Note: the PDK is modified. The flow below ran on IHP SG13G2 with a modified .lib file, in which the cells' delays, pin capacitances and power were randomly rescaled. The results are therefore not those of the original IHP SG13G2. The other PDK files (.lef, .gds, wire RC) are unchanged.

## src/rtl/pipeline_hazard_ctrl_pkg.sv

```systemverilog
// Shared MIPS pipeline constants and controller state type, used by the
// hazard controller and the pipeline registers it steers.
package mips_pipe_pkg;
  localparam int REG_IDX_W = 5;
  localparam logic [REG_IDX_W-1:0] REG_ZERO = 5'd0;
  localparam logic [31:0] NOP_INSTR = 32'h0000_0000;

  typedef enum logic [0:0] {
    CTRL_RUN    = 1'b0,
    CTRL_MULDIV = 1'b1
  } ctrl_state_e;
endpackage

```

## src/rtl/pipeline_hazard_ctrl_if.sv

```systemverilog
// Hazard-controller bundle: ID/EX/MEM hazard inputs from the pipeline and the
// stall/flush controls returned to it. master = pipeline side, slave = controller.
interface pipeline_hazard_ctrl_if #(
  parameter int STALL_CNT_W = 16
);
  import mips_pipe_pkg::*;

  logic [REG_IDX_W-1:0]   id_rs;
  logic [REG_IDX_W-1:0]   id_rt;
  logic                   id_uses_rs;
  logic                   id_uses_rt;
  logic                   id_muldiv;
  logic [REG_IDX_W-1:0]   ex_writereg;
  logic                   ex_regwrite;
  logic                   ex_memread;
  logic [REG_IDX_W-1:0]   mem_writereg;
  logic                   mem_regwrite;
  logic                   ex_branch_taken;
  logic                   pc_write_en;
  logic                   ifid_write_en;
  logic                   ifid_flush;
  logic                   idex_bubble;
  logic                   idex_hold;
  logic                   muldiv_busy;
  logic [STALL_CNT_W-1:0] stall_count;

  modport master (
    output id_rs, id_rt, id_uses_rs, id_uses_rt, id_muldiv,
    output ex_writereg, ex_regwrite, ex_memread,
    output mem_writereg, mem_regwrite, ex_branch_taken,
    input  pc_write_en, ifid_write_en, ifid_flush, idex_bubble,
    input  idex_hold, muldiv_busy, stall_count
  );

  modport slave (
    input  id_rs, id_rt, id_uses_rs, id_uses_rt, id_muldiv,
    input  ex_writereg, ex_regwrite, ex_memread,
    input  mem_writereg, mem_regwrite, ex_branch_taken,
    output pc_write_en, ifid_write_en, ifid_flush, idex_bubble,
    output idex_hold, muldiv_busy, stall_count
  );
endinterface

```

## src/rtl/pipeline_hazard_ctrl_hazard_match.sv

```systemverilog
// One source/destination register comparator; $0 is hard-wired and never hazards.
module hazard_match
  import mips_pipe_pkg::*;
(
  input  logic                 uses,
  input  logic [REG_IDX_W-1:0] src,
  input  logic [REG_IDX_W-1:0] dst,
  input  logic                 regwrite,
  output logic                 match
);
  assign match = uses & regwrite & (src == dst) & (src != REG_ZERO);
endmodule

```

## src/rtl/pipeline_hazard_ctrl.sv

```systemverilog
// Stall/flush controller for the 5-stage MIPS pipeline. Define FORWARDING_EN when
// the datapath has EX/MEM->EX forwarding (only load-use then stalls).
module pipeline_hazard_ctrl
  import mips_pipe_pkg::*;
#(
  parameter int MULDIV_LAT  = 32,
  parameter int STALL_CNT_W = 16
) (
  input  logic                  clk,
  input  logic                  reset,
  pipeline_hazard_ctrl_if.slave hz
);
  localparam int CNT_W = $clog2(MULDIV_LAT);
  localparam logic [0:0] RUN    = CTRL_RUN;
  localparam logic [0:0] MULDIV = CTRL_MULDIV;

  logic [0:0]             state;
  logic [CNT_W-1:0]       md_cnt;
  logic [STALL_CNT_W-1:0] stall_cnt;
  logic                   m_rs_ex, m_rt_ex, raw_stall, start_md;
  logic                   pc_we, ifid_we, flush, bubble, hold, busy;

  hazard_match u_rs_ex (.uses(hz.id_uses_rs), .src(hz.id_rs), .dst(hz.ex_writereg),
                        .regwrite(hz.ex_regwrite), .match(m_rs_ex));
  hazard_match u_rt_ex (.uses(hz.id_uses_rt), .src(hz.id_rt), .dst(hz.ex_writereg),
                        .regwrite(hz.ex_regwrite), .match(m_rt_ex));

`ifdef FORWARDING_EN
  assign raw_stall = (m_rs_ex | m_rt_ex) & hz.ex_memread;
`else
  logic m_rs_mem, m_rt_mem;
  hazard_match u_rs_mem (.uses(hz.id_uses_rs), .src(hz.id_rs), .dst(hz.mem_writereg),
                         .regwrite(hz.mem_regwrite), .match(m_rs_mem));
  hazard_match u_rt_mem (.uses(hz.id_uses_rt), .src(hz.id_rt), .dst(hz.mem_writereg),
                         .regwrite(hz.mem_regwrite), .match(m_rt_mem));
  // WB writes in the first half-cycle, so only EX and MEM destinations can hazard.
  assign raw_stall = m_rs_ex | m_rt_ex | m_rs_mem | m_rt_mem;
`endif

  always_comb begin
    pc_we    = 1'b1;
    ifid_we  = 1'b1;
    flush    = 1'b0;
    bubble   = 1'b0;
    hold     = 1'b0;
    busy     = 1'b0;
    start_md = 1'b0;
    if (reset) begin
      pc_we   = 1'b0;
      ifid_we = 1'b0;
      flush   = 1'b1;
      bubble  = 1'b1;
    end else if (state == MULDIV) begin
      // EX holds the multi-cycle op, so a branch cannot resolve here.
      busy    = 1'b1;
      pc_we   = 1'b0;
      ifid_we = 1'b0;
      hold    = 1'b1;
    end else if (hz.ex_branch_taken) begin
      flush  = 1'b1;
      bubble = 1'b1;
    end else if (raw_stall) begin
      pc_we   = 1'b0;
      ifid_we = 1'b0;
      bubble  = 1'b1;
    end else if (hz.id_muldiv) begin
      start_md = 1'b1;
    end
  end

  always_ff @(posedge clk) begin
    if (reset) begin
      state     <= RUN;
      md_cnt    <= '0;
      stall_cnt <= '0;
    end else begin
      if (!pc_we && stall_cnt != '1) stall_cnt <= stall_cnt + STALL_CNT_W'(1);
      if (state == MULDIV) begin
        md_cnt <= md_cnt - CNT_W'(1);
        if (md_cnt == CNT_W'(1)) state <= RUN;
      end else if (start_md) begin
        state  <= MULDIV;
        md_cnt <= CNT_W'(MULDIV_LAT - 1);
      end
    end
  end

  assign hz.pc_write_en   = pc_we;
  assign hz.ifid_write_en = ifid_we;
  assign hz.ifid_flush    = flush;
  assign hz.idex_bubble   = bubble;
  assign hz.idex_hold     = hold;
  assign hz.muldiv_busy   = busy;
  assign hz.stall_count   = stall_cnt;
endmodule
```

## src/flat_wrapper.sv

```systemverilog
// flat-port wrapper written by rule: the top's interface ports become plain ports
module pipeline_hazard_ctrl_flat import mips_pipe_pkg::*;
#(
  parameter int MULDIV_LAT  = 32,
  parameter int STALL_CNT_W = 16
)
  (clk, reset, hz_id_rs, hz_id_rt, hz_id_uses_rs, hz_id_uses_rt, hz_id_muldiv, hz_ex_writereg, hz_ex_regwrite, hz_ex_memread, hz_mem_writereg, hz_mem_regwrite, hz_ex_branch_taken, hz_pc_write_en, hz_ifid_write_en, hz_ifid_flush, hz_idex_bubble, hz_idex_hold, hz_muldiv_busy, hz_stall_count);
  pipeline_hazard_ctrl_if #(.STALL_CNT_W(STALL_CNT_W)) hz_i ();
  input  logic clk;
  input  logic reset;
  input wire logic [$bits(hz_i.id_rs)-1:0] hz_id_rs;
  input wire logic [$bits(hz_i.id_rt)-1:0] hz_id_rt;
  input wire logic [$bits(hz_i.id_uses_rs)-1:0] hz_id_uses_rs;
  input wire logic [$bits(hz_i.id_uses_rt)-1:0] hz_id_uses_rt;
  input wire logic [$bits(hz_i.id_muldiv)-1:0] hz_id_muldiv;
  input wire logic [$bits(hz_i.ex_writereg)-1:0] hz_ex_writereg;
  input wire logic [$bits(hz_i.ex_regwrite)-1:0] hz_ex_regwrite;
  input wire logic [$bits(hz_i.ex_memread)-1:0] hz_ex_memread;
  input wire logic [$bits(hz_i.mem_writereg)-1:0] hz_mem_writereg;
  input wire logic [$bits(hz_i.mem_regwrite)-1:0] hz_mem_regwrite;
  input wire logic [$bits(hz_i.ex_branch_taken)-1:0] hz_ex_branch_taken;
  output wire logic [$bits(hz_i.pc_write_en)-1:0] hz_pc_write_en;
  output wire logic [$bits(hz_i.ifid_write_en)-1:0] hz_ifid_write_en;
  output wire logic [$bits(hz_i.ifid_flush)-1:0] hz_ifid_flush;
  output wire logic [$bits(hz_i.idex_bubble)-1:0] hz_idex_bubble;
  output wire logic [$bits(hz_i.idex_hold)-1:0] hz_idex_hold;
  output wire logic [$bits(hz_i.muldiv_busy)-1:0] hz_muldiv_busy;
  output wire logic [$bits(hz_i.stall_count)-1:0] hz_stall_count;
  assign hz_i.id_rs = hz_id_rs;
  assign hz_i.id_rt = hz_id_rt;
  assign hz_i.id_uses_rs = hz_id_uses_rs;
  assign hz_i.id_uses_rt = hz_id_uses_rt;
  assign hz_i.id_muldiv = hz_id_muldiv;
  assign hz_i.ex_writereg = hz_ex_writereg;
  assign hz_i.ex_regwrite = hz_ex_regwrite;
  assign hz_i.ex_memread = hz_ex_memread;
  assign hz_i.mem_writereg = hz_mem_writereg;
  assign hz_i.mem_regwrite = hz_mem_regwrite;
  assign hz_i.ex_branch_taken = hz_ex_branch_taken;
  assign hz_pc_write_en = hz_i.pc_write_en;
  assign hz_ifid_write_en = hz_i.ifid_write_en;
  assign hz_ifid_flush = hz_i.ifid_flush;
  assign hz_idex_bubble = hz_i.idex_bubble;
  assign hz_idex_hold = hz_i.idex_hold;
  assign hz_muldiv_busy = hz_i.muldiv_busy;
  assign hz_stall_count = hz_i.stall_count;
  pipeline_hazard_ctrl #(.MULDIV_LAT(MULDIV_LAT), .STALL_CNT_W(STALL_CNT_W)) u_core (.clk(clk), .reset(reset), .hz(hz_i));
endmodule
```

## config.mk

```make
export PLATFORM = ihp-sg13g2
export DESIGN_NAME = pipeline_hazard_ctrl_flat
export DESIGN_NICKNAME = d
export VERILOG_FILES = /design/src/rtl/pipeline_hazard_ctrl_pkg.sv /design/src/rtl/pipeline_hazard_ctrl_if.sv /design/src/rtl/pipeline_hazard_ctrl_hazard_match.sv /design/src/rtl/pipeline_hazard_ctrl.sv /design/src/flat_wrapper.sv
export SDC_FILE = /design/constraint.sdc
export NUM_CORES = 1
export LEC_CHECK = 0
export ABC_AREA = 1
export BUFFER_PORTS_ARGS = -buffer_cell sg13g2_buf_2
export CORE_AREA = 30 30 95 146
export CTS_CLUSTER_SIZE = 4
export DETAILED_ROUTE_END_ITERATION = 12
export DIE_AREA = 0 0 125 176
export LIB_FILES = /design/modified/sg13g2_stdcell_typ_1p20V_25C.lib
export SLEW_MARGIN = 10
export SYNTH_ARGS = -nofsm -noshare
export SYNTH_HDL_FRONTEND = slang
export SYNTH_SLANG_ARGS = --single-unit
export TNS_END_PERCENT = 100
```

## constraint.sdc

```tcl
create_clock -name clk -period 1.8 [get_ports clk]
set_input_delay 0.36 -clock clk [delete_from_list [all_inputs] [get_ports clk]]
set_output_delay 0.36 -clock clk [all_outputs]
set_load 0.01 [all_outputs]
```

## ihp-sg13g2_excerpts/config.mk

```make
# Some lines of ihp-sg13g2/config.mk
# A value set with ?= is a default, which the design's own settings replace.
export DONT_USE_CELLS += \
sg13g2_lgcp_1 \
sg13g2_sighold \
sg13g2_slgcp_1 \
sg13g2_dfrbp_2
export IO_PLACER_V ?= Metal2
export IO_PLACER_H ?= Metal3
export CORE_MARGIN ?= 17.5
export PLACE_DENSITY ?= 0.65
export MIN_ROUTING_LAYER    ?= Metal2
export MAX_ROUTING_LAYER    ?= Metal5
```

## ihp-sg13g2_excerpts/tech.lef

```lef
# Some lines of ihp-sg13g2/lef/sg13g2_tech.lef
LAYER Metal1
  TYPE ROUTING ;
  DIRECTION HORIZONTAL ;
  PITCH 0.42 ;
  WIDTH 0.16 ;
END Metal1
LAYER Metal2
  TYPE ROUTING ;
  DIRECTION VERTICAL ;
  PITCH 0.48 ;
  WIDTH 0.20 ;
END Metal2
LAYER Metal3
  TYPE ROUTING ;
  DIRECTION HORIZONTAL ;
  PITCH 0.42 ;
  WIDTH 0.20 ;
END Metal3
LAYER Metal4
  TYPE ROUTING ;
  DIRECTION VERTICAL ;
  PITCH 0.48 ;
  WIDTH 0.20 ;
END Metal4
LAYER Metal5
  TYPE ROUTING ;
  DIRECTION HORIZONTAL ;
  PITCH 0.42 ;
  WIDTH 0.20 ;
END Metal5
# Some lines of ihp-sg13g2/lef/sg13g2_stdcell.lef
SITE CoreSite
  CLASS CORE ;
  SIZE 0.48 BY 3.78 ;
END CoreSite
```

## ihp-sg13g2_excerpts/setRC.tcl

```tcl
# Some lines of ihp-sg13g2/setRC.tcl
# kohm/um and pF/um, for estimates until the routed wires are extracted.
set_layer_rc -layer Metal2 -resistance 2.53519E-03 -capacitance 1.69121E-04
set_layer_rc -layer Metal3 -resistance 1.54329E-03 -capacitance 1.82832E-04
set_layer_rc -layer Metal4 -resistance 6.31424E-04 -capacitance 1.66454E-04
set_layer_rc -layer Metal5 -resistance 6.84051E-04 -capacitance 8.57431E-05
set_wire_rc -signal -resistance 2.07259E-03 -capacitance 1.73072E-04
set_wire_rc -clock -resistance 2.48603E-03 -capacitance 1.44812E-04
```

## ihp-sg13g2_excerpts/modified/cells.lib

```liberty
/* modified .lib: these are not the original PDK's values */
/* An excerpt, not the whole library; the values are the modified ones that the flow read. Cells:
   for some kinds of gate, the type with the most total area after synthesis (run 1). It also covers
   part of the worst setup path after layout (run 1). Delay tables are given for some arcs of that
   path, cut to the rows and columns near its slews and loads. Of an arc's conditions, only those
   that set its delay on the path are kept. The other tables are samples, cut to their first index
   points. Other cells, attributes and tables are omitted. */
/* /design/modified/sg13g2_stdcell_typ_1p20V_25C.lib (modified) */
library (sg13g2_stdcell_typ_1p20V_25C) {
  delay_model : table_lookup;
  capacitive_load_unit (1,pf);
  leakage_power_unit : "1pW";
  time_unit : "1ns";
  voltage_unit : "1V";
  nom_voltage : 1.2;
  power_lut_template (POWER_7x7ds1) {
    variable_1 : input_transition_time;
    variable_2 : total_output_net_capacitance;
  }
  lu_table_template (TIMING_DELAY_7x7ds1) {
    variable_1 : input_net_transition;
    variable_2 : total_output_net_capacitance;
  }
  power_lut_template (passive_POWER_7x1ds1) {
    variable_1 : input_transition_time;
  }
  cell (sg13g2_a21oi_1) {
    area : 9.072;
    pin (Y) {
      direction : "output";
      function : "!((A1*A2)+B1)";
      timing () {
        related_pin : "B1";
        timing_sense : negative_unate;
        timing_type : combinational;
        when : "(A1 * !A2)";
        cell_rise (TIMING_DELAY_7x7ds1) {
          index_1 ("0.0186, 0.0966");
          index_2 ("0.001, 0.0234");
          values ( \
            "0.0415967, 0.167209", \
            "0.0671857, 0.200332" \
          );
        }
      }
    }
    pin (A1) {
      direction : "input";
      capacitance : 0.00250155;
    }
    pin (A2) {
      direction : "input";
      capacitance : 0.00253108;
    }
    pin (B1) {
      direction : "input";
      capacitance : 0.00238898;
    }
  }
  cell (sg13g2_a22oi_1) {
    area : 10.8486;
    cell_leakage_power : 115.258;
    pin (Y) {
      direction : "output";
      function : "!((A1*A2)+(B1*B2))";
    }
    pin (A1) {
      direction : "input";
      capacitance : 0.002576;
    }
    pin (A2) {
      direction : "input";
      capacitance : 0.00256942;
    }
    pin (B1) {
      direction : "input";
      capacitance : 0.00252143;
    }
    pin (B2) {
      direction : "input";
      capacitance : 0.00250277;
    }
  }
  cell (sg13g2_buf_1) {
    area : 7.2576;
    cell_leakage_power : 95.9758;
    pin (X) {
      direction : "output";
      function : "A";
      timing () {
        related_pin : "A";
        timing_sense : positive_unate;
        timing_type : combinational;
        cell_fall (TIMING_DELAY_7x7ds1) {
          index_1 ("0.0186, 0.0966");
          index_2 ("0.0234, 0.039, 0.0648");
          values ( \
            "0.0830761, 0.109936, 0.154129", \
            "0.109445, 0.136355, 0.180584" \
          );
        }
      }
    }
    pin (A) {
      direction : "input";
      capacitance : 0.0027387;
    }
  }
  cell (sg13g2_dfrbpq_1) {
    area : 48.9888;
    cell_leakage_power : 352.256;
    pin (Q) {
      direction : "output";
      function : "IQ";
      timing () {
        related_pin : "CLK";
        timing_sense : non_unate;
        timing_type : rising_edge;
        cell_rise (TIMING_DELAY_7x7ds1) {
          index_1 ("0.0186, 0.0966, 0.174");
          index_2 ("0.001, 0.0234");
          values ( \
            "0.226652, 0.321256", \
            "0.28113, 0.376568", \
            "0.31835, 0.413612" \
          );
        }
      }
    }
    pin (CLK) {
      direction : "input";
      capacitance : 0.00329592;
      internal_power () {
        rise_power (passive_POWER_7x1ds1) {
          index_1 ("0.0186, 0.0966");
          values ( \
            "0.00817463, 0.00788877" \
          );
        }
      }
    }
    pin (D) {
      direction : "input";
      capacitance : 0.00168935;
    }
    pin (RESET_B) {
      direction : "input";
      capacitance : 0.00605313;
    }
    ff (IQ,IQN) {
      clear : "RESET_B'";
      clocked_on : "CLK";
      next_state : "D";
    }
  }
  cell (sg13g2_inv_1) {
    area : 5.4432;
    cell_leakage_power : 46.6224;
    pin (Y) {
      direction : "output";
      function : "!(A)";
      timing () {
        related_pin : "A";
        timing_sense : negative_unate;
        timing_type : combinational;
        cell_rise (TIMING_DELAY_7x7ds1) {
          index_1 ("0.0186, 0.0966");
          index_2 ("0.001, 0.0234");
          values ( \
            "0.0234438, 0.0967825", \
            "0.0454101, 0.145212" \
          );
        }
      }
      internal_power () {
        related_pin : "A";
        rise_power (POWER_7x7ds1) {
          index_1 ("0.0186, 0.0966, 0.174");
          index_2 ("0.001, 0.0234, 0.039");
          values ( \
            "0.00144245, 0.0018549, 0.00184923", \
            "0.00144202, 0.00162531, 0.00169813", \
            "0.00161633, 0.00157239, 0.00161639" \
          );
        }
      }
    }
    pin (A) {
      direction : "input";
      capacitance : 0.00232263;
    }
  }
  cell (sg13g2_nand2_1) {
    area : 7.2576;
    cell_leakage_power : 77.9958;
    pin (Y) {
      direction : "output";
      function : "!(A*B)";
      timing () {
        related_pin : "B";
        timing_sense : negative_unate;
        timing_type : combinational;
        cell_fall (TIMING_DELAY_7x7ds1) {
          index_1 ("0.0186, 0.0966, 0.174");
          index_2 ("0.001, 0.0234, 0.039");
          values ( \
            "0.0480334, 0.1756, 0.262847", \
            "0.0817813, 0.226132, 0.314453", \
            "0.101341, 0.269012, 0.361683" \
          );
        }
      }
    }
    pin (A) {
      direction : "input";
      capacitance : 0.00259734;
    }
    pin (B) {
      direction : "input";
      capacitance : 0.00268031;
    }
  }
  cell (sg13g2_nor2_1) {
    area : 7.2576;
    cell_leakage_power : 55.5587;
    pin (Y) {
      direction : "output";
      function : "!(A+B)";
      timing () {
        related_pin : "B";
        timing_sense : negative_unate;
        timing_type : combinational;
        cell_fall (TIMING_DELAY_7x7ds1) {
          index_1 ("0.0186, 0.0966, 0.174");
          index_2 ("0.001, 0.0234, 0.039");
          values ( \
            "0.017551, 0.0589925, 0.0865688", \
            "0.0345572, 0.0958248, 0.125753", \
            "0.0436349, 0.123326, 0.15855" \
          );
        }
      }
      internal_power () {
        related_pin : "B";
        rise_power (POWER_7x7ds1) {
          index_1 ("0.0186, 0.0966");
          index_2 ("0.001, 0.0234");
          values ( \
            "0.00201821, 0.00239569", \
            "0.00194284, 0.00216684" \
          );
        }
      }
    }
    pin (A) {
      direction : "input";
      capacitance : 0.00255417;
    }
    pin (B) {
      direction : "input";
      capacitance : 0.00245201;
    }
  }
  cell (sg13g2_nor3_1) {
    area : 9.072;
    pin (Y) {
      direction : "output";
      function : "!(A+B+C)";
      timing () {
        related_pin : "C";
        timing_sense : negative_unate;
        timing_type : combinational;
        cell_rise (TIMING_DELAY_7x7ds1) {
          index_1 ("0.0186, 0.0966");
          index_2 ("0.001, 0.0234");
          values ( \
            "0.043976, 0.204722", \
            "0.0639424, 0.228256" \
          );
        }
      }
    }
    pin (A) {
      direction : "input";
      capacitance : 0.00252922;
    }
    pin (B) {
      direction : "input";
      capacitance : 0.0025387;
    }
    pin (C) {
      direction : "input";
      capacitance : 0.00243496;
    }
  }
  cell (sg13g2_o21ai_1) {
    area : 9.072;
    cell_leakage_power : 92.4472;
    pin (Y) {
      direction : "output";
      function : "!((A1+A2)*B1)";
      timing () {
        related_pin : "A1";
        timing_sense : negative_unate;
        timing_type : combinational;
        cell_rise (TIMING_DELAY_7x7ds1) {
          index_1 ("0.0186, 0.0966");
          index_2 ("0.001, 0.0234");
          values ( \
            "0.0568153, 0.190083", \
            "0.0810461, 0.217627" \
          );
        }
      }
    }
    pin (A1) {
      direction : "input";
      capacitance : 0.00279839;
    }
    pin (A2) {
      direction : "input";
      capacitance : 0.0027727;
    }
    pin (B1) {
      direction : "input";
      capacitance : 0.00266399;
    }
  }
  cell (sg13g2_tiehi) {
    area : 7.2576;
    cell_leakage_power : 26.1297;
    pin (L_HI) {
      direction : "output";
      function : "1";
    }
  }
  cell (sg13g2_xnor2_1) {
    area : 14.5152;
    cell_leakage_power : 91.5405;
    pin (Y) {
      direction : "output";
      function : "!(A^B)";
      timing () {
        related_pin : "A";
        timing_sense : non_unate;
        timing_type : combinational;
        cell_rise (TIMING_DELAY_7x7ds1) {
          index_1 ("0.0186, 0.0966");
          index_2 ("0.001, 0.0234");
          values ( \
            "0.0772425, 0.264709", \
            "0.116352, 0.310388" \
          );
        }
      }
    }
    pin (A) {
      direction : "input";
      capacitance : 0.00646506;
    }
    pin (B) {
      direction : "input";
      capacitance : 0.00585156;
    }
  }
}
```

The following results are with the modified .lib, not the original.
# Word-level counts from Yosys, hierarchy flattened
# Index checks and enable logic that the tools add are counted.
# totals
wordCells	54
register_bits	22
in_bits	29
output_inout_bits	22
# classes
n_eq_ne	6
reduce_logical	5
mux	23
n_bitwise	15
add_sub_neg	2
# op_table
operator	n
$mux 1	21
$eq 5x5->1	4
$add 16x1->16 const B	1
$ne 16x16->1 const B	1
$and 1x1->1	12
$mux 5	2
$reduce_bool 5->1	2
$eq 5x1->1 const B	1
$sub 5x1->5 const B	1
$or 1x1->1	3
$reduce_bool 2->1	1
$logic_and 1x1->1	1
$logic_not 1->1	1

# Longest topological paths before layout
# Gate-level depths: netlist (run 1).
# logic_depth
word_depth	12
mapped_depth	15
ltp_nobuf	15

# Modules after synthesis
# A second synthesis (run 1) with hierarchy kept.
# unflattened
hier_cells	290
hier_area_um2	3505.4
# by_module_without_submodules
module	cells_per_inst	n_inst	area_each_um2	seq_area_each_um2
pipeline_hazard_ctrl	182	1	2540.1	1077.8
hazard_match	27	4	241.3	0.0

# Worst setup path before layout (run 1)
# OpenSTA, ideal clock, no wires.
# synth_timing
kind	reg2reg
startpoint	register u_core.stall_cnt[0], in the netlist u_core.hz.stall_count[0]
endpoint	register u_core.stall_cnt[13], in the netlist u_core.hz.stall_count[13]
period_less_slack_ps	1583
stages_incl_launch_ff	13
t_arrival_ps	1414
t_required_ps	1631
setup_time_ps	169
slack_ps	217
n_path_buf	1
path_cell_list	dfrbpq_1 nand2_2 nor4_2 inv_2 nor4_2 nand2_2 nor4_2 nand2_2 nor4_2 buf_2 nor3_1 nor2_1 nor2b_1
# synth_via
elab_chain_cells	2
elab_cells_between_ends	3
cone_classes	add/sub (1); eq/ne (1); reduce/logical (1)
# synth_lines
element	line	source
start: declaration	pipeline_hazard_ctrl.sv:19	logic [STALL_CNT_W-1:0] stall_cnt;
start signal: assignment	pipeline_hazard_ctrl.sv:77	if (!pc_we && stall_cnt != '1) stall_cnt <= stall_cnt + STALL_CNT_W'(1);
branches (longest 2 deep; another with $add 16x1->16)	-	
# Several ways; the timed one is not identified.
# A chain may end at the register's enable or synchronous reset.

# Final worst setup path (run 1)
# layout_timing
startpoint	input port hz_mem_writereg[4]
endpoint	output port hz_ifid_write_en
# layout_via
elab_chain_cells	9
elab_cells_between_ends	12
cone_classes	eq/ne (2); mux (4); bitwise (6)
# layout_lines
element	line	source
start: declaration	flat_wrapper.sv:19	input wire logic [$bits(hz_i.mem_writereg)-1:0] hz_mem_writereg;
$eq 5x5->1	pipeline_hazard_ctrl_hazard_match.sv:11	assign match = uses & regwrite & (src == dst) & (src != REG_ZERO);
$and 1x1->1 (2 in series)	pipeline_hazard_ctrl_hazard_match.sv:11	
$or 1x1->1	pipeline_hazard_ctrl.sv:37	assign raw_stall = m_rs_ex | m_rt_ex | m_rs_mem | m_rt_mem;
$or 1x1->1 (*)	pipeline_hazard_ctrl.sv:37	
$mux 1 (*)	pipeline_hazard_ctrl.sv:62	end else if (raw_stall) begin
$mux 1 (*)	pipeline_hazard_ctrl.sv:59	end else if (hz.ex_branch_taken) begin
$mux 1 (*)	pipeline_hazard_ctrl.sv:53	end else if (state == MULDIV) begin
$mux 1 (*)	pipeline_hazard_ctrl.sv:48	if (reset) begin
end: declaration	flat_wrapper.sv:23	output wire logic [$bits(hz_i.ifid_write_en)-1:0] hz_ifid_write_en;
# Mark *: on every way between the ends. The rest lies on a longest branch, timed or not.

# Cells and area after synthesis (run 1), for the excerpt's cell types
# synth_cell_usage
lib_cell	n	area_um2
dfrbpq_1	22	1077.8
nor2_1	54	391.9
nor3_1	34	308.4
inv_1	44	239.5
nand2_1	17	123.4
o21ai_1	13	117.9
a22oi_1	9	97.6
a21oi_1	10	90.7
xnor2_1	5	72.6
buf_1	5	36.3
tiehi	1	7.3
types not in the excerpt (11)	34	413.7
all cells	248	2977.1

# Cell delays on the worst setup path of the routed design (run 1)
# Extracted parasitics: loads include the wires, and delays are computed at the effective capacitance, not at the whole load.
# layout_launch
kind	in2out
port_arrival_ns	0.3600
# layout_path_arcs
lib_cell	arc	edges	wire_delay_in_ns	input_slew_ns	load_cap_pF	arc_delay_ns	out_arrival_ns
buf_2	A->X	fall->fall	0.0001	0.0001	0.0115	0.0512	0.4112
inv_1	A->Y	fall->rise	0.0001	0.0226	0.0105	0.0562	0.4675
nor2_1	B->Y	rise->fall	0.0001	0.0564	0.0028	0.0299	0.4975
a21oi_1	B1->Y	fall->rise	0.0000	0.0188	0.0040	0.0588	0.5563
nand2_1	B->Y	rise->fall	0.0000	0.0554	0.0060	0.0941	0.6504
nor3_1	C->Y	fall->rise	0.0001	0.0717	0.0059	0.0929	0.7434
nor2_1	A->Y	rise->fall	0.0001	0.0918	0.0058	0.0518	0.7953
nor2b_2	A->Y	fall->rise	0.0001	0.0330	0.0125	0.0554	0.8508
nor2_1	B->Y	rise->fall	0.0002	0.0548	0.0034	0.0309	0.8819
nor2_1	B->Y	fall->rise	0.0000	0.0232	0.0087	0.0660	0.9480
nor3_1	C->Y	rise->fall	0.0001	0.0697	0.0065	0.0441	0.9922
buf_2	A->X	fall->fall	0.0000	0.0517	0.0372	0.0963	1.0886
buf_1	A->X	fall->fall	0.0007	0.0535	0.0268	0.1004	1.1897
buf_2	A->X	fall->fall	0.0004	0.0685	0.0137	0.0781	1.2681
# layout_path_end
t_arrival_ns	1.2684
t_required_ns	1.4400
slack_ns	0.1716

The following results are with the modified .lib, not the original.
==> results of run 1 <==
Yosys cell counts:
| library cell | n |
|---|---|
| nor3_2 | 4 |
| nor2b_1 | 11 |
| inv_1 | 44 |
| tiehi | 1 |
| xnor2_1 | 5 |
| a21oi_1 | 10 |
| buf_1 | 5 |
| nor4_2 | 4 |
| nor3_1 | 34 |
| nor2_1 | 54 |
| buf_2 | 1 |
| nand2_2 | 3 |
| xor2_1 | 1 |
| dfrbpq_1 | 22 |
| o21ai_1 | 13 |
| nand3_1 | 3 |
| nand2_1 | 17 |
| inv_2 | 1 |
| a221oi_1 | 1 |
| nor4_1 | 4 |
| a22oi_1 | 9 |
| a21o_1 | 1 |
area by class of cell:
type,count,area [µm²]
timing repair buffer,66,577
sequential,22,1080
inverter,45,249
fill,472,3520
tie,22,160
clock buffer,7,90.7
multi-input combinational,174,1620
path summary, 6_finish.rpt:
path              slack [ns]                         to  cells past startpoint
setup / recovery        0.17           hz_ifid_write_en                     14
hold / removal          0.39  u_core.hz.stall_count[13]                      2
setup reg to reg        0.19   u_core.hz.stall_count[6]                     12
hold reg to reg         0.39  u_core.hz.stall_count[13]                      2
sequential cells by signal (all words and copies together) (netlist names):
signal and flops:
u_core.md_cnt 5, u_core.hz.stall_count 16, u_core.state 1
power breakdown:
| group | internal [W] | total (W) | switching [W] |
|---|---|---|---|
| logic | 0.0000538 | 0.000149 | 0.0000949 |
| registers | 0.000511 | 0.000521 | 0.0000102 |
| clock network | 0.0000757 | 0.000198 | 0.000122 |
routing by layer:
metal   wire length (µm)  part of all wire  GRT usage  up-vias
Metal5                 0                 0          0        -
Metal4               286             0.039    0.00126        0
Metal3              3000              0.41     0.0668       38
Metal2              3970              0.55      0.121      764
Metal1                 -                 -          -      976
kinds of logic after synthesis:
group | after synthesis
AND/OR/NAND/NOR | 134
XOR/XNOR | 6
buffers and inverters | 51
AO/OA/AOI/OAI | 34
flip-flops | 22
other | 1
worst max-delay path, stage by stage:
cell     delay [ns]
buf_2          0.05
inv_1          0.06
nor2_1         0.03
a21oi_1        0.06
nand2_1        0.09
nor3_1         0.09
nor2_1         0.05
nor2b_2        0.06
nor2_1         0.03
nor2_1         0.07
nor3_1         0.04
buf_2          0.10
buf_1          0.10
buf_2          0.08
timing repair:
item / 4_1_cts / 5_1_grt
setup buffers: 0 / 3
setup endpoints to repair: 0 / 15
resized for setup: 0 / 5
stage by stage:
step	util	cells	area, µm²	power, W	worst slack [ns]
finish	0.517	336	3770	0.000867	0.172
global route	0.517	336	3770	0.000919	0.00100
CTS	0.511	333	3730	0.000874	0.0869
detailed placement	0.499	326	3640	0.000673	0.102
global placement	0.499	326	3640	0.000671	0.117
floorplan	-	269	3130	0.000610	0.217
==> flow_summary.json, run 1 <==
{
  "cp.arrival_ns": 1.27,
  "cp-start-kind": "input port",
  "synth_mux_area_frac": 0,
  "rows": 30,
  "fin_tns_setup_ns": 0,
  "synth_area_um2": 2980,
  "port_buffers": 49,
  "min_period_over_period": 0.905,
  "ys_seq_area_frac": 0.362,
  "crit_start": "hz_mem_writereg[4]",
  "drive_gt1_frac": 0.229,
  "cts_sinks": 22,
  "gr-usage-all-layers": 0.0457,
  "hp-class": "flip-flop to flip-flop",
  "area_growth_pct": 26.7,
  "crit_required_ns": 1.44,
  "die_y_um": 176,
  "vias": 1778,
  "vias_per_cell": 5.29,
  "grt_pass1_wl_mm": 11.1,
  "ir_drop_v": 0.000844,
  "netlist_top_cells_area": "dfrbpq_1 (36%), nor2_1 (13%), nor3_1 (10%)",
  "gp_congestion": 0.549,
  "syn_inst": 248,
  "ant_nets": 0,
  "clkTransAtPathRegs_ns": 0.04,
  "path_class": "input port to output port",
  "cts-root-buf": "buf_4",
  "max_cap_violations": 0,
  "synth_comb_area_leader": "simple AND/OR/NAND/NOR gates",
  "antenna_found_initial": 0,
  "grt_remaining_overflow": 0,
  "relSlewSlack": 0.928,
  "grt_pass1_vias": 1762,
  "post_drt_wl_per_cell_um": 21.6,
  "finalSetupViolCount": 0,
  "clk_latency_ns": 0.15,
  "hold_buffers": 0,
  "skew_ns": 0.00255,
  "yosysWarnings": 1,
  "final_common_cell": "buf_2",
  "final_nets": 365,
  "yosysTopAreaCell": "dfrbpq_1",
  "synth-seq-cells": 22,
  "routed_wl_mm": 7.27,
  "synth_compound_area_frac": 0.112,
  "power.leakage_nw": 116,
  "synthXorXnorAreaFrac": 0.0293,
  "layout_common_cells": "buf_2 (56), nor2_1 (54), inv_1 (43), nor3_1 (34)",
  "worst_setup_path_end_kind": "output port",
  "fanout_violations": 0,
  "firstDrtPassIters": 4,
  "drt_iter0_drc": 113,
  "start_util": 0.408,
  "tightest_slew_ns": 0.181,
  "grt_max_degree": 9,
  "maxSlewViolCount": 0,
  "clk_path_buf_depth": 2,
  "dpl.hpwl_mm": 6.16,
  "status": "complete, no violations",
  "tapCellCount": 0,
  "insertedDiodeCount": 0,
  "max_freq_ghz": 0.614,
  "die_w_um": 125,
  "synth-simple-area-share": 0.396,
  "hold_start": "u_core.hz.stall_count[13]",
  "period_minus_slack_ns": 1.63,
  "drcViolationCount": 0,
  "hold_violations": 0,
  "r2r-start": "u_core.hz.stall_count[3]",
  "synth_top_area_frac": 0.362,
  "crit_path_max_fanout": 8,
  "syn_avg_cell_area_um2": 12.0,
  "cts_made_buffers": 5,
  "grt_setup_unrepaired": "no",
  "cts_tree": "done",
  "p_per_area_nw_per_um2": 230,
  "hold_slack_ns": 0.393,
  "core_um2": 7290,
  "htreeDepth": 2,
  "dieArea_um2": 22000,
  "io_pins": 51,
  "ys_types": 22
}
Note: power is estimated with default switching activity, not from simulation.
==> run 2: changes to the inputs <==
--- a/config.mk
+++ b/config.mk
@@ -12,6 +12,7 @@
 export DETAILED_ROUTE_END_ITERATION = 12
 export DIE_AREA = 0 0 125 176
 export LIB_FILES = /design/modified/sg13g2_stdcell_typ_1p20V_25C.lib
+export REMOVE_ABC_BUFFERS = 1
 export SLEW_MARGIN = 10
 export SYNTH_ARGS = -nofsm -noshare
 export SYNTH_HDL_FRONTEND = slang
The following results are with the modified .lib, not the original.
==> run 2 against run 1 <==
Effect of this change: critical path depth increased by 8; count of clock-buffer cells in the layout unchanged; sequential share of layout area decreased by 1.3 points; critical path type is now flip-flop to flip-flop; critical endpoint is now u_core.hz.stall_count[7].
==> flow_summary.json, run 2 (same netlist as run 1, synthesis figures left out) <==
{
  "status": "complete, no violations",
  "ir_drop_v": 0.00100,
  "firstDrtPassIters": 4,
  "path_class": "flip-flop to flip-flop",
  "antenna_found_initial": 0,
  "clock_power_share": 0.234,
  "gr-usage-all-layers": 0.0477,
  "htreeDepth": 2,
  "drcViolationCount": 0,
  "grt_pass1_vias": 1733,
  "grt_pass1_wl_mm": 11.5,
  "netSwitchingFraction": 0.271,
  "cts_made_buffers": 5,
  "grt_max_degree": 9,
  "post_drt_wl_per_cell_um": 22.3,
  "fillers": 451,
  "combinationalPowerShare": 0.173,
  "skew_ns": 0.00120,
  "hold_start": "reset",
  "dieArea_um2": 22000,
  "power.leakage_nw": 114,
  "vias": 1898,
  "largest_reg_flops": 16,
  "vias_per_cell": 5.33,
  "ant_nets": 0,
  "cts_tree": "done",
  "r2r-start": "u_core.hz.stall_count[0]",
  "core_um2": 7290,
  "gp_congestion": 0.552,
  "min_period_over_period": 0.998,
  "cts-root-buf": "buf_4",
  "finalSetupViolCount": 0,
  "rows": 30,
  "insertedDiodeCount": 0,
  "relSlewSlack": 0.915,
  "tapCellCount": 0,
  "start_util": 0.408,
  "final_common_cell": "buf_2",
  "crit_path_max_fanout": 2,
  "hold_slack_ns": 0.372,
  "crit_start": "u_core.hz.stall_count[0]",
  "fanout_violations": 0,
  "area_growth_pct": 33.1,
  "internal-power_w": 0.000642,
  "power_switching_w": 0.000239,
  "period_minus_slack_ns": 1.80,
  "hold_violations": 0,
  "tightest_slew_ns": 0.212,
  "maxSlewViolCount": 0,
  "die_w_um": 125,
  "max_cap_violations": 0,
  "seqCellArea_um2": 1080,
  "cp-start-kind": "flip-flop",
  "routed_wl_mm": 7.93,
  "max_freq_ghz": 0.557,
  "hp-class": "input port to flip-flop",
  "clkTransAtPathRegs_ns": 0.04,
  "pwr-share-seq": 0.593,
  "worst_setup_path_end_kind": "flip-flop",
  "clk_latency_ns": 0.15,
  "crit_required_ns": 1.77,
  "final_nets": 385,
  "layout_common_cells": "buf_2 (54), nor2_1 (52), inv_1 (43), buf_1 (34), nor3_1 (29)",
  "clk_path_buf_depth": 2,
  "hold_buffers": 0,
  "drt_iter0_drc": 108,
  "port_buffers": 49,
  "drive_gt1_frac": 0.236,
  "dpl.hpwl_mm": 6.38,
  "io_pins": 51,
  "cts_sinks": 22,
  "cp.arrival_ns": 1.77,
  "postLayoutCoreUtil": 0.543,
  "fin_tns_setup_ns": 0,
  "p_per_area_nw_per_um2": 222,
  "die_y_um": 176,
  "multi_input_area_um2": 1660,
  "grt_setup_unrepaired": "yes",
  "grt_remaining_overflow": 0
}
[run 2: cell count changes in the layout (fill, tap and decap cells not counted), sizes merged]
cell  previous run  this run
buf             73        93
[run 2: layout make-up]
cell class / count / share of cell area
multi-input cells: 174 / 0.420
flip-flops and latches: 22 / 0.273
repair buffers: 86 / 0.181
inverters: 45 / 0.0627
tie cells: 22 / 0.0403
clock buffers: 7 / 0.0229
[run 2: power groups by stage]
stage / clock (W) / combinational [W] / sequential (W)
final: 0.000207 / 0.000152 / 0.000522
after global routing: 0.000231 / 0.000173 / 0.000524
after CTS: 0.000211 / 0.000149 / 0.000521
after detailed placement: 0 / 0.000148 / 0.000526
after global placement: 0 / 0.000147 / 0.000525
after floorplan: 0 / 0.0000778 / 0.000529
[run 2: routing by layer]
| layer | vias to the layer above | wire length (µm) | global-route usage |
|---|---|---|---|
| Metal1 | 1019 | - | - |
| Metal4 | 0 | 345 | 0.00190 |
| Metal2 | 822 | 4510 | 0.134 |
| Metal5 | - | 0 | 0 |
| Metal3 | 57 | 3080 | 0.0633 |
[run 2: worst paths after layout]
check	end	slack [ns]	cells after the start
worst max-delay path	u_core.hz.stall_count[7]	0.003	22
worst min-delay path	u_core.hz.stall_count[6]	0.37	2
worst max register to register	u_core.hz.stall_count[7]	0.003	22
worst min register to register	u_core.hz.stall_count[4]	0.40	2
[run 2: per-stage QoR]
step	worst slack (ns)	cell area, µm²	power (W)	instances
floorplan	0.0571	3080	0.000607	263
global placement	0.115	3640	0.000673	327
detailed placement	0.0817	3640	0.000674	327
CTS	0.0519	3730	0.000881	334
global route	-0.116	3960	0.000927	356
finish	0.00310	3960	0.000881	356
[run 2: repair_timing]
| item | CTS | global route |
|---|---|---|
| gates resized for setup | 0 | 13 |
| setup endpoints to repair | 0 | 15 |
| setup buffers | 0 | 22 |
[run 2: critical path, cell delays in order (launching register included)]
cell	delay, ns
dfrbpq_1	0.28
nand2_2	0.11
nor4_2	0.13
inv_2	0.06
buf_1	0.06
buf_1	0.06
buf_1	0.05
buf_1	0.05
buf_1	0.05
buf_1	0.05
buf_1	0.05
buf_1	0.06
buf_1	0.05
buf_1	0.05
buf_1	0.05
buf_1	0.05
buf_1	0.05
buf_1	0.06
nor3_1	0.06
nand2_1	0.09
nor2_2	0.07
nor2_1	0.04
nor3_2	0.05
==> run 3: changes to the inputs <==
--- a/config.mk
+++ b/config.mk
@@ -5,12 +5,12 @@
 export SDC_FILE = /design/constraint.sdc
 export NUM_CORES = 1
 export LEC_CHECK = 0
-export ABC_AREA = 1
-export BUFFER_PORTS_ARGS = -buffer_cell sg13g2_buf_2
-export CORE_AREA = 30 30 95 146
+export CAP_MARGIN = 20
+export CORE_AREA = 30 30 99 152
 export CTS_CLUSTER_SIZE = 4
 export DETAILED_ROUTE_END_ITERATION = 12
-export DIE_AREA = 0 0 125 176
+export DIE_AREA = 0 0 129 182
+export DONT_BUFFER_PORTS = 1
 export LIB_FILES = /design/modified/sg13g2_stdcell_typ_1p20V_25C.lib
 export REMOVE_ABC_BUFFERS = 1
 export SLEW_MARGIN = 10
The following results are with the modified .lib, not the original.
==> run 3 against run 2 <==
Effect of this change: critical path depth is 16 lower; synthesized cell count decreased by 2.0%; clock power barely moved; register-to-register slack improved by 0.13 ns; hold slack worse by 0.091 ns; routed wire length rose by 3.2%; cell count fell by 18%; die area increased by 6.7%; largest cell class unchanged.
==> flow_summary.json, run 3 <==
{
  "status": "complete, no violations",
  "synth_top_area_frac": 0.324,
  "synth-seq-cells": 22,
  "clk_path_buf_depth": 2,
  "grt_setup_unrepaired": "no",
  "syn_avg_cell_area_um2": 13.7,
  "core_um2": 8300,
  "insertedDiodeCount": 0,
  "synth_area_um2": 3330,
  "routed_wl_mm": 8.19,
  "area_growth_pct": 11.7,
  "tightest_slew_ns": 0.290,
  "cts_made_buffers": 5,
  "tapCellCount": 0,
  "grt_pass1_vias": 1831,
  "cp_cell_sequence": "and4_2 -> nand4_1 -> nor2_1 -> and2_1 -> o21ai_1 -> a221oi_1",
  "grt_remaining_overflow": 0,
  "crit_required_ns": 1.74,
  "crit_path_max_fanout": 6,
  "max_stage_delay_ns": 0.36,
  "hp-class": "input port to flip-flop",
  "critical-path-slowest-cell": "dfrbpq_1",
  "postLayoutCoreUtil": 0.448,
  "syn_inst": 243,
  "netSwitchingFraction": 0.255,
  "yosysWarnings": 1,
  "clock_power_share": 0.241,
  "clkTransAtPathRegs_ns": 0.04,
  "ys_top_cells_by_count": "o21ai_1 (23), dfrbpq_1 (22), nor2_1 (20), nor3_1 (18), xor2_1 (16)",
  "layout_common_cells": "buf_1 (31), o21ai_1 (23), dfrbpq_1 (22), tiehi (22), nor2_1 (20)",
  "dieArea_um2": 23500,
  "internal-power_w": 0.000628,
  "cts_setup_buffers": 0,
  "rrSetupSlack_ns": 0.14,
  "synthFlopType": "dfrbpq_1",
  "path_delay_family": "simple AND/OR/NAND/NOR gates",
  "p_per_area_nw_per_um2": 227,
  "io_pins": 51,
  "pwr-share-seq": 0.620,
  "hold_violations": 0,
  "multi_input_area_um2": 2120,
  "maxSlewViolCount": 0,
  "drive_gt1_frac": 0.0514,
  "power_w": 0.000844,
  "cts_tree": "done",
  "path_class": "flip-flop to flip-flop",
  "fin_tns_setup_ns": 0,
  "synth_most_common_cell": "o21ai_1",
  "dpl.hpwl_mm": 6.78,
  "fillers": 537,
  "yosysTopAreaCell": "dfrbpq_1",
  "ys_seq_area_frac": 0.324,
  "clk_latency_ns": 0.15,
  "ys_types": 34,
  "antenna_found_initial": 0,
  "start_util": 0.401,
  "worst-path-buf-inv": 0,
  "cts_resized": 0,
  "worst_setup_path_end_kind": "flip-flop",
  "r2r-end": "u_core.hz.stall_count[14]",
  "ir_drop_v": 0.00191,
  "cts-root-buf": "buf_4",
  "final_nets": 321,
  "netlist_top_cells_area": "dfrbpq_1 (32%), xor2_1 (7.0%), o21ai_1 (6.3%)",
  "grt_max_degree": 28,
  "largest_reg_flops": 16,
  "htreeDepth": 2,
  "r2r-start": "u_core.hz.stall_count[3]",
  "gr-usage-all-layers": 0.0493,
  "die_w_um": 129,
  "drt_iter0_drc": 120,
  "setup_slack_ns": 0.137,
  "power.leakage_nw": 143,
  "combinationalPowerShare": 0.138,
  "seqCellArea_um2": 1080,
  "final_common_cell": "buf_1",
  "rows": 32,
  "hold_depth": 1,
  "cp_num_cells": 6,
  "max_cap_violations": 0,
  "max_freq_ghz": 0.601,
  "finalSetupViolCount": 0,
  "grt_pass1_wl_mm": 12.6,
  "firstDrtPassIters": 5,
  "crit_start": "u_core.hz.stall_count[3]",
  "ff2ff_path_depth": 6,
  "cp.arrival_ns": 1.60,
  "hold_buffers": 0,
  "cp-start-kind": "flip-flop",
  "gp_congestion": 0.576,
  "hold_end": "u_core.state",
  "drcViolationCount": 0,
  "min_period_over_period": 0.924,
  "cts_sinks": 22,
  "fanout_violations": 0,
  "port_buffers": 0,
  "period_minus_slack_ns": 1.66,
  "ant_nets": 0,
  "post_drt_wl_per_cell_um": 28.0,
  "skew_ns": 0.00621,
  "hold_start": "reset",
  "die_y_um": 182,
  "power_switching_w": 0.000215,
  "relSlewSlack": 0.884,
  "place_ws_ns": 0.0965,
  "vias_per_cell": 6.42,
  "vias": 1876
}
==> run 3: cells by family after synthesis <==
logic type | count (synthesis) | share of synthesized area
mux | 1 | 0.00545
flops | 22 | 0.324
compound gates | 52 | 0.159
simple gates | 129 | 0.385
other cells | 1 | 0.00218
xor+xnor | 20 | 0.0872
buf+inv | 18 | 0.0371
==> run 3: through the flow <==
stage               cell area [µm²]  cells  hold WS (ns)
floorplan                      3400    254         0.382
global placement               3630    285         0.398
detailed placement             3630    285         0.408
CTS                            3720    292         0.292
global route                   3720    292         0.293
finish                         3720    292         0.281
==> run 3: per-layer routing <==
layer   global-route usage  vias up  wire [µm]
Metal1                   -      984          -
Metal2               0.134      844       4610
Metal5                   0        -          0
Metal4             0.00371        0        360
Metal3              0.0668       48       3220
==> run 3: worst max path at each step <==
stage                                endpoint  slack (ns)
finish              u_core.hz.stall_count[14]        0.14
global placement     u_core.hz.stall_count[1]        0.15
detailed placement   u_core.hz.stall_count[3]         0.1
CTS                 u_core.hz.stall_count[14]        0.12
floorplan            u_core.hz.stall_count[0]        0.26
global route        u_core.hz.stall_count[14]       0.006
==> run 3: final cells by class <==
cell class	count	share of cell area
inverters	8	0.0117
flip-flops and latches	22	0.290
multi-input cells	202	0.570
repair buffers	31	0.0605
tie cells	22	0.0430
clock buffers	7	0.0244
==> run 3: worst register-to-register path, stage delays in order, from the launching register on <==
cell,delay [ns]
dfrbpq_1,0.36
and4_2,0.31
nand4_1,0.23
nor2_1,0.20
and2_1,0.16
o21ai_1,0.04
a221oi_1,0.15
==> run 3: power by group through the flow <==
stage	clock, W	combinational (W)	sequential [W]
floorplan	0	0.0000752	0.000534
global placement	0	0.000115	0.000529
detailed placement	0	0.000117	0.000529
CTS	0.000212	0.000117	0.000524
global route	0.000231	0.000133	0.000526
finish	0.000204	0.000117	0.000523
